File: config.mk
export PLATFORM = asap7
export DESIGN_NAME = mem_arbiter
export DESIGN_NICKNAME = d
export VERILOG_FILES = /design/src/rtl/mem_arbiter_pkg.sv /design/src/rtl/mem_arbiter_bus_timer.sv /design/src/rtl/mem_arbiter.sv
export SDC_FILE = /design/constraint.sdc
export NUM_CORES = 1
export LEC_CHECK = 0
export ABC_AREA = 1
export BUFFER_PORTS_ARGS = -buffer_cell BUFx4_ASAP7_75t_R
export CORE_MARGIN = 1
export CORE_UTILIZATION = 35
export CORNER = BC
export CTS_CLUSTER_SIZE = 14
export DETAILED_ROUTE_END_ITERATION = 8
export GPL_ROUTABILITY_DRIVEN = 1
export HOLD_SLACK_MARGIN = 8.0
export SYNTH_ARGS = -nofsm -noshare
export SYNTH_HDL_FRONTEND = slang
export SYNTH_SLANG_ARGS = --single-unit
File: constraint.sdc
# times in ps, capacitances in fF
create_clock -name clk_i -period 220 [get_ports clk_i]
set_input_delay 11 -clock clk_i [delete_from_list [all_inputs] [get_ports clk_i]]
set_output_delay 11 -clock clk_i [all_outputs]
set_load 2 [all_outputs]
File: src/rtl/mem_arbiter_pkg.sv
// mem_arbiter_pkg: shared types for the memory arbiter.
//   state_t     - arbiter FSM states
//   mem_width_t - access width codes (funct3 encoding, shared with Decode)
//   cnt_width() - counter width able to hold 0..limit (never zero bits)
package mem_arbiter_pkg;

    typedef enum logic [1:0] {
        ST_IDLE,
        ST_GNT_I,
        ST_GNT_D,
        ST_RESP
    } state_t;

    typedef enum logic [2:0] {
        MEM_W_BYTE  = 3'b000,
        MEM_W_HALF  = 3'b001,
        MEM_W_WORD  = 3'b010,
        MEM_W_BYTEU = 3'b100,
        MEM_W_HALFU = 3'b101
    } mem_width_t;

    function automatic int cnt_width(input int unsigned limit);
        return (limit == 0) ? 1 : $clog2(limit + 1);
    endfunction

endpackage

File: src/rtl/mem_arbiter_bus_timer.sv
// mem_arbiter_bus_timer: bus-ack timeout counter.
//   clk    in  clock
//   rst_n  in  asynchronous active-low reset
//   clear  in  force count to zero (held while the arbiter is idle)
//   en     in  count one cycle of waiting on the bus
//   tc     out terminal count: this enabled cycle is cycle LIMIT of the wait
// LIMIT = 0 disables the timeout; tc then never asserts.
module mem_arbiter_bus_timer
    import mem_arbiter_pkg::*;
#(
    parameter int unsigned LIMIT = 255
) (
    input  logic clk,
    input  logic rst_n,
    input  logic clear,
    input  logic en,
    output logic tc
);

    localparam int CW = cnt_width(LIMIT);

    logic [CW-1:0] count;

    // NOTE: sequential state uses non-blocking assignments so every flop
    // samples pre-edge values regardless of block ordering.
    always_ff @(posedge clk or negedge rst_n) begin
        if (!rst_n) begin
            count <= '0;
        end else if (clear) begin
            count <= '0;
        end else if (en) begin
            count <= count + CW'(1);
        end
    end

    assign tc = (LIMIT != 0) && en && (count == CW'(LIMIT - 1));

endmodule

File: src/rtl/mem_arbiter.sv
// mem_arbiter: shares one memory bus between instruction fetch (I) and data (D).
// Each access runs IDLE -> GNT_x (bus request held until ack/timeout) -> RESP
// (one-cycle response strobe) -> IDLE. D has priority, but after STARVE_LIMIT
// consecutive D grants with I waiting, I is granted.
//   clk_i, rst_i            clock, asynchronous active-low reset
//   i_req_i/i_addr_i        fetch request        -> i_ack_o/i_data_o
//   d_req_i/d_we_i/d_addr_i/d_data_i/d_width_i
//                           data request         -> d_ack_o/d_data_o
//   err_o                   with an ack: the access timed out
//   m_req_o/m_we_o/m_addr_o/m_data_o/m_width_o   bus request side
//   m_ack_i/m_data_i        bus completion and read data
//   busy_o                  high whenever the arbiter is not idle
module mem_arbiter
    import mem_arbiter_pkg::*;
#(
    parameter int unsigned ADDR_WIDTH     = 32,
    parameter int unsigned DATA_WIDTH     = 32,
    parameter int unsigned STARVE_LIMIT   = 4,
    parameter int unsigned TIMEOUT_CYCLES = 255
) (
    input  logic                  clk_i,
    input  logic                  rst_i,
    input  logic                  i_req_i,
    input  logic [ADDR_WIDTH-1:0] i_addr_i,
    output logic                  i_ack_o,
    output logic [DATA_WIDTH-1:0] i_data_o,
    input  logic                  d_req_i,
    input  logic                  d_we_i,
    input  logic [ADDR_WIDTH-1:0] d_addr_i,
    input  logic [DATA_WIDTH-1:0] d_data_i,
    input  logic [2:0]            d_width_i,
    output logic                  d_ack_o,
    output logic [DATA_WIDTH-1:0] d_data_o,
    output logic                  err_o,
    output logic                  m_req_o,
    output logic                  m_we_o,
    output logic [ADDR_WIDTH-1:0] m_addr_o,
    output logic [DATA_WIDTH-1:0] m_data_o,
    output logic [2:0]            m_width_o,
    input  logic                  m_ack_i,
    input  logic [DATA_WIDTH-1:0] m_data_i,
    output logic                  busy_o
);

    localparam int SW = cnt_width(STARVE_LIMIT);

    state_t                state;
    logic [SW-1:0]         starve_cnt;
    logic [DATA_WIDTH-1:0] rdata;
    logic                  in_gnt;
    logic                  grant_d;
    logic                  tmo_hit;

    assign in_gnt  = (state == ST_GNT_I) || (state == ST_GNT_D);
    // D wins unless I is waiting and D has already used up its streak.
    assign grant_d = d_req_i && (!i_req_i || (starve_cnt < SW'(STARVE_LIMIT)));

    // Held clear while idle, so every grant starts its wait from zero.
    mem_arbiter_bus_timer #(
        .LIMIT (TIMEOUT_CYCLES)
    ) u_timer (
        .clk   (clk_i),
        .rst_n (rst_i),
        .clear (state == ST_IDLE),
        .en    (in_gnt),
        .tc    (tmo_hit)
    );

    // Both response ports show the last captured word between acks.
    assign i_data_o = rdata;
    assign d_data_o = rdata;

    always_ff @(posedge clk_i or negedge rst_i) begin
        if (!rst_i) begin
            // NOTE: datapath registers are reset as well, so every output
            // reads zero while reset is asserted.
            state      <= ST_IDLE;
            starve_cnt <= '0;
            rdata      <= '0;
            i_ack_o    <= 1'b0;
            d_ack_o    <= 1'b0;
            err_o      <= 1'b0;
            m_req_o    <= 1'b0;
            m_we_o     <= 1'b0;
            m_addr_o   <= '0;
            m_data_o   <= '0;
            m_width_o  <= '0;
            busy_o     <= 1'b0;
        end else begin
            case (state)
                ST_IDLE: begin
                    if (grant_d) begin
                        state     <= ST_GNT_D;
                        m_req_o   <= 1'b1;
                        m_we_o    <= d_we_i;
                        m_addr_o  <= d_addr_i;
                        m_data_o  <= d_data_i;
                        m_width_o <= d_width_i;
                        busy_o    <= 1'b1;
                        // Only grants that bypass a waiting fetch count.
                        if (i_req_i && (starve_cnt < SW'(STARVE_LIMIT))) begin
                            starve_cnt <= starve_cnt + SW'(1);
                        end
                    end else if (i_req_i) begin
                        state      <= ST_GNT_I;
                        m_req_o    <= 1'b1;
                        m_we_o     <= 1'b0;
                        m_addr_o   <= i_addr_i;
                        m_data_o   <= '0;
                        m_width_o  <= MEM_W_WORD;
                        busy_o     <= 1'b1;
                        starve_cnt <= '0;
                    end
                end

                ST_GNT_I, ST_GNT_D: begin
                    // Ack is tested first so a late ack still beats the timeout.
                    if (m_ack_i || tmo_hit) begin
                        state   <= ST_RESP;
                        m_req_o <= 1'b0;
                        rdata   <= m_ack_i ? m_data_i : '0;
                        err_o   <= !m_ack_i;
                        i_ack_o <= (state == ST_GNT_I);
                        d_ack_o <= (state == ST_GNT_D);
                    end
                end

                ST_RESP: begin
                    // Requests are ignored here; the requester updates req now.
                    state   <= ST_IDLE;
                    i_ack_o <= 1'b0;
                    d_ack_o <= 1'b0;
                    err_o   <= 1'b0;
                    busy_o  <= 1'b0;
                end

                default: state <= ST_IDLE;
            endcase
        end
    end

endmodule

# Word-level counts from Yosys, hierarchy flattened
# Cells that the tools add are included.
# totals
regBits	118
inputBits	137
output_inout_bits	137
elab_cells	74
# classes
n_addsub	2
n_lt_le_gt_ge	1
eq_ne	7
n_mux	29
n_reduce_logical	22
# ops
cell	n
$mux 32	5
$mux 8	2
$mux 3	5
$pmux 1 s2	5
$reduce_and 2->1	5
$reduce_bool 2->1	5
$add 8x1->8 const B	1
$eq 8x8->1 const B	1
$mux 1	8
$mux 2	3
$pmux 2 s3	1
$reduce_and 3->1	2
$eq 2x2->1 const B	2
$add 3x1->3 const B	1
$logic_and 1x1->1	3
$logic_or 1x1->1	3
$lt 3x3->1 const B	1
$ne 3x3->1 const B	1
$eq 2x1->1 const B	1
$logic_not 1->1	2
$logic_not 2->1	1
$ne 2x1->1 const B	1
$ne 2x2->1 const B	1
$reduce_or 2->1	1

# Longest topological paths before layout
# logic_depth
depth_word	6
depth_mapped	8
mapped_depth_nobuf	7

# By module
# From an unflattened synthesis, not the netlist that was laid out.
# hier_totals
cells_unflattened	639
area_unflattened_um2	89.725
# by_module_without_submodules
module	instances	cells_per_inst	area_per_inst_um2	seq_area_each_um2
mem_arbiter	1	592	82.814	41.699
mem_arbiter_bus_timer	1	47	6.911	3.033

# Worst setup path before layout
# No wires, ideal clock.
# synth_timing
kind	flip-flop to flip-flop
from	reg state[1]
to	reg m_data_o[26]
setup_ps	14.8
arrival_ps	170.8
required_time_ps	205.2
path_slack_ps	34.4
path_stages_with_launch	7
path_buffers	3
synth_period_minus_slack_ps	185.6
path_cell_list	DFFASRHQNx1 NAND2x2 AO21x1 BUFx3 BUFx3 BUFx3 AO22x1
# synth_between
elab_chain_cells	2
# synth_lines
item	line	text
from (decl)	mem_arbiter.sv:47	state_t state;
from (signal assigned)	mem_arbiter.sv:77	state <= ST_IDLE;
from (signal assigned)	mem_arbiter.sv:93	state <= ST_GNT_D;
from (signal assigned)	mem_arbiter.sv:105	state <= ST_GNT_I;
$logic_not 2->1	mem_arbiter.sv:90	case (state)
$reduce_and 2->1 (no line)	--	
to (signal assigned)	mem_arbiter.sv:97	m_data_o <= d_data_i;
to (decl)	mem_arbiter.sv:38	output logic [DATA_WIDTH-1:0] m_data_o,
# Every way passes these cells.
# A chain may end at the register's enable or synchronous reset.

# Worst setup path in the final report
# layout_timing
from	reg state[1]
to	reg rdata[2], in the netlist d_data_o[2]
# layout_between
elab_chain_cells	5
word_cells_on_any_way	7
classes_between	2 x eq/ne; 5 x reduce/logical
# layout_lines
item	line	text
$eq 2x1->1 or $eq 2x2->1 (tied branches)	mem_arbiter.sv:54, mem_arbiter.sv:90	
$logic_or 1x1->1	mem_arbiter.sv:54	assign in_gnt = (state == ST_GNT_I) || (state == ST_GNT_D);
$logic_and 1x1->1	mem_arbiter_bus_timer.sv:36	assign tc = (LIMIT != 0) && en && (count == CW'(LIMIT - 1));
$logic_or 1x1->1	mem_arbiter.sv:118	if (m_ack_i || tmo_hit) begin
$reduce_and 2->1 (no line) (*)	--	
to (signal assigned)	mem_arbiter.sv:121	rdata <= m_ack_i ? m_data_i : '0;
to (decl)	mem_arbiter.sv:49	logic [DATA_WIDTH-1:0] rdata;
# Mark *: on every way between the ends. The rest lies on a longest branch, timed or not.

==> key figures <==
Setup path
  • Startpoint Class: register
  • Crit-path cells: XNOR2x2, NOR2x2, BUFx6f, NAND2x1, BUFx2, OAI21x1, BUFx2
  • Critical Path Fanout Max: 33
  • Crit-path slowest cell: DFFASRHQNx1
  • Biggest cell delay along the critical path: 52 ps
  • Most Frequent Cell on Critical Path: BUFx2
  • Critical Path RT: 265 ps
  • Crit. End Element: register
  • Data arrival time of the worst path: 258 ps
  • Worst Path Buf+Inv: 3
  • Family with the most delay on the worst path: buffers and inverters
  • Setup CP Type: register to register

Min path
  • Worst Hold Class: input port to register

Outcome
  • Status: finished, final reports clean

Floorplanning
  • Die area: 312 sq um
  • Die Y: 17.7 um
  • Die Wd: 17.7 um
  • Core area: 240 sq um
  • IO Pins: 274
  • Starting Density: 0.357
  • Core Rows: 57

Yosys
  • Netlist cell types: 26
  • Seq/Total Area, Yosys: 0.522
  • Synth Cell Area: 85.8 sq um
  • Top cells by area, synth: DFFASRHQNx1 52%, INVx1 8.2%, OAI21x1 5.8%, AO22x1 5.5%, OAI22x1 5.4%
  • Area leader, netlist: DFFASRHQNx1
  • Synthesized area per cell: 0.142 sq um
  • Top-count cell post-synth: INVx1
  • Mapped Cells: 606
  • Commonest register cell after synthesis: DFFASRHQNx1
  • Post-synth ARST share: 1.00
  • #FFs+latches synth: 118
  • YS warnings: 1
  • Top cells by count, synth: 161 x INVx1, 118 x DFFASRHQNx1, 52 x BUFx2
  • Yosys top cell area share: 0.522

Run
  • Max cap viols: 0

Placed design
  • Port Buf Inserts: 273
  • Gpl congestion: 0.541
  • DPL Wire Length: 1600 um
  • Pre-CTS setup slack: 24.2 ps

Drt
  • Final routed DRC violation total: 0
  • Routed via count: 8662
  • Final WL: 2550 um
  • DRT iter0 DRCs: 117
  • Vias/cell: 5.50
  • Antenna-violating nets left: 0
  • DR pass1 iterations: 4
  • DR WL/cell: 1.62 um

Clock network
  • Htree depth: 4
  • Clock Latency Late Sink: 62 ps
  • Clk slew on worst S/H paths: 12 ps
  • CTS buffer count: 17
  • CTS Root Buffer Type: BUFx4
  • Sink Count: 118
  • CTS tree: done
  • CTS Buffer Depth: 2

STA
  • Final Worst Setup Slack: 7.05 ps
  • Final Setup Violations: 0
  • F_max: 4700 MHz
  • Max-slew violation count: 0
  • Setup TNS: 0 ps
  • Fin. Hold Viols: 0
  • Slew @ Worst Pin: 155 ps
  • Final Cycle Share: 0.968
  • RSZ-0062 raised after global routing: false
  • Worst-case clock skew: 4.08 ps
  • Worst relative slew slack: 0.516
  • Final Critical Period: 213 ps

Pwr
  • Power per Cell Area: 36100 nW/um^2
  • Leak: 79.8 nW
  • Peak VDD IR: 13.1 mV

Global routing
  • Vias in the first global route: 7353
  • Remaining Overflow, GRT: 0
  • Largest net degree at the start of global routing: 67
  • First-pass GRT wire length: 3500 um
  • GR Util All Layers: 0.0886

Final layout
  • P&R area growth vs syn: 85.5%
  • Nets: 1586
  • N_diodes: 0
  • Post-layout util: 0.662
  • Fraction of layout cells with a size suffix above 1: 0.557
worst paths after layout:
| check | end | slack, ps | from | cells past startpoint |
|---|---|---|---|---|
| worst max-delay path | d_data_o[2]$_DFFE_PN0P_ | 7 | state[1]$_DFFE_PN0P_ | 7 |
| worst min-delay path | m_addr_o[16]$_DFFE_PN0P_ | 13 | d_addr_i[16] | 7 |
| worst max register to register | d_data_o[2]$_DFFE_PN0P_ | 7 | state[1]$_DFFE_PN0P_ | 7 |
| worst min register to register | m_req_o$_DFFE_PN0P_ | 39 | m_req_o$_DFFE_PN0P_ | 1 |
| max in group asynchronous | u_timer.count[4]$_DFFE_PN0P_ | 139 | rst_i | 6 |
| min in group asynchronous | m_data_o[5]$_DFFE_PN0P_ | 19 | rst_i | 6 |
flip-flops by register name (all words and copies together) (netlist names):
register,count
m_we_o,1
m_req_o,1
m_data_o,32
m_addr_o,32
err_o,1
m_width_o,3
d_data_o,32
busy_o,1
i_ack_o,1
starve_cnt,3
u_timer.count,8
d_ack_o,1
state,2
per-layer routing:
metal  up-vias  global-route usage  wire, um
M1        3414                   -         -
M2        4562               0.186       843
M3         530               0.171      1270
M4         156              0.0428       296
M5           0              0.0393       135
M6           0                   0         0
M7           -                   0         0
report_power, final:
| part | switching (mW) | internal [mW] |
|---|---|---|
| Clock | 0.368 | 0.593 |
| Combinational | 1.43 | 1.80 |
| Sequential | 0.244 | 1.31 |
| Total | 2.04 | 3.70 |
stage by stage:
step	std cells	hold slack, ps	power [mW]	instance area, sq um
floorplan	723	-5.90	3.18	90.9
global placement	1066	29.5	4.10	119
detailed placement	1066	30.0	4.11	119
CTS	1318	-33.6	5.42	140
global route	1575	10.9	5.94	159
finish	1575	13.2	5.74	159
timing repair:
action	4_1_cts	5_1_grt
endpoints found under the setup margin	0	12
setup buffers	0	0
hold endpoints to repair	158	99
resized for setup	0	2
hold buffers	221	257
tightest hold or removal path, cell delays in order:
cell and delay (ps):
BUFx2 10, BUFx4 17, BUFx2 13, NOR2x1 6, BUFx2 12, OAI22x1 5, BUFx2 12
placed cells by master (no fill, tap or decap), drive strengths merged:
master,Yosys,final
AOI21,2,2
OAI21,43,43
DFFASRHQN,118,118
NOR2,48,48
AO32,2,2
NOR3,4,4
AND2,4,4
AO22,36,36
OAI22,32,32
AND3,2,2
XNOR2,1,1
AO21,38,38
INV,162,171
AOI221,1,1
OA21,5,5
AOI22,1,1
BUF,61,790
TIEHI,1,118
NAND2,44,44
NAND3,1,1
cells by family (layout without fill, tap and decap cells):
family          count (synthesis)  count (layout)  synth area share
buf+inv                       223             961             0.143
xor+xnor                        1               1           0.00187
simple gates                  103             103             0.111
other cells                     1             118          0.000510
flops                         118             118             0.522
compound gates                160             160             0.222
cell type report:
type,instances,area (sq um)
clock buffers,22,4.48
repair buffers,768,64.8
tie cells,118,5.16
clock inverters,9,0.758
fillers,1184,81.1
flip-flops and latches,118,44.7
multi-input cells,264,28.7
well taps,114,3.32
inverters,162,7.13
Note: power is estimated with default switching activity, not from simulation.
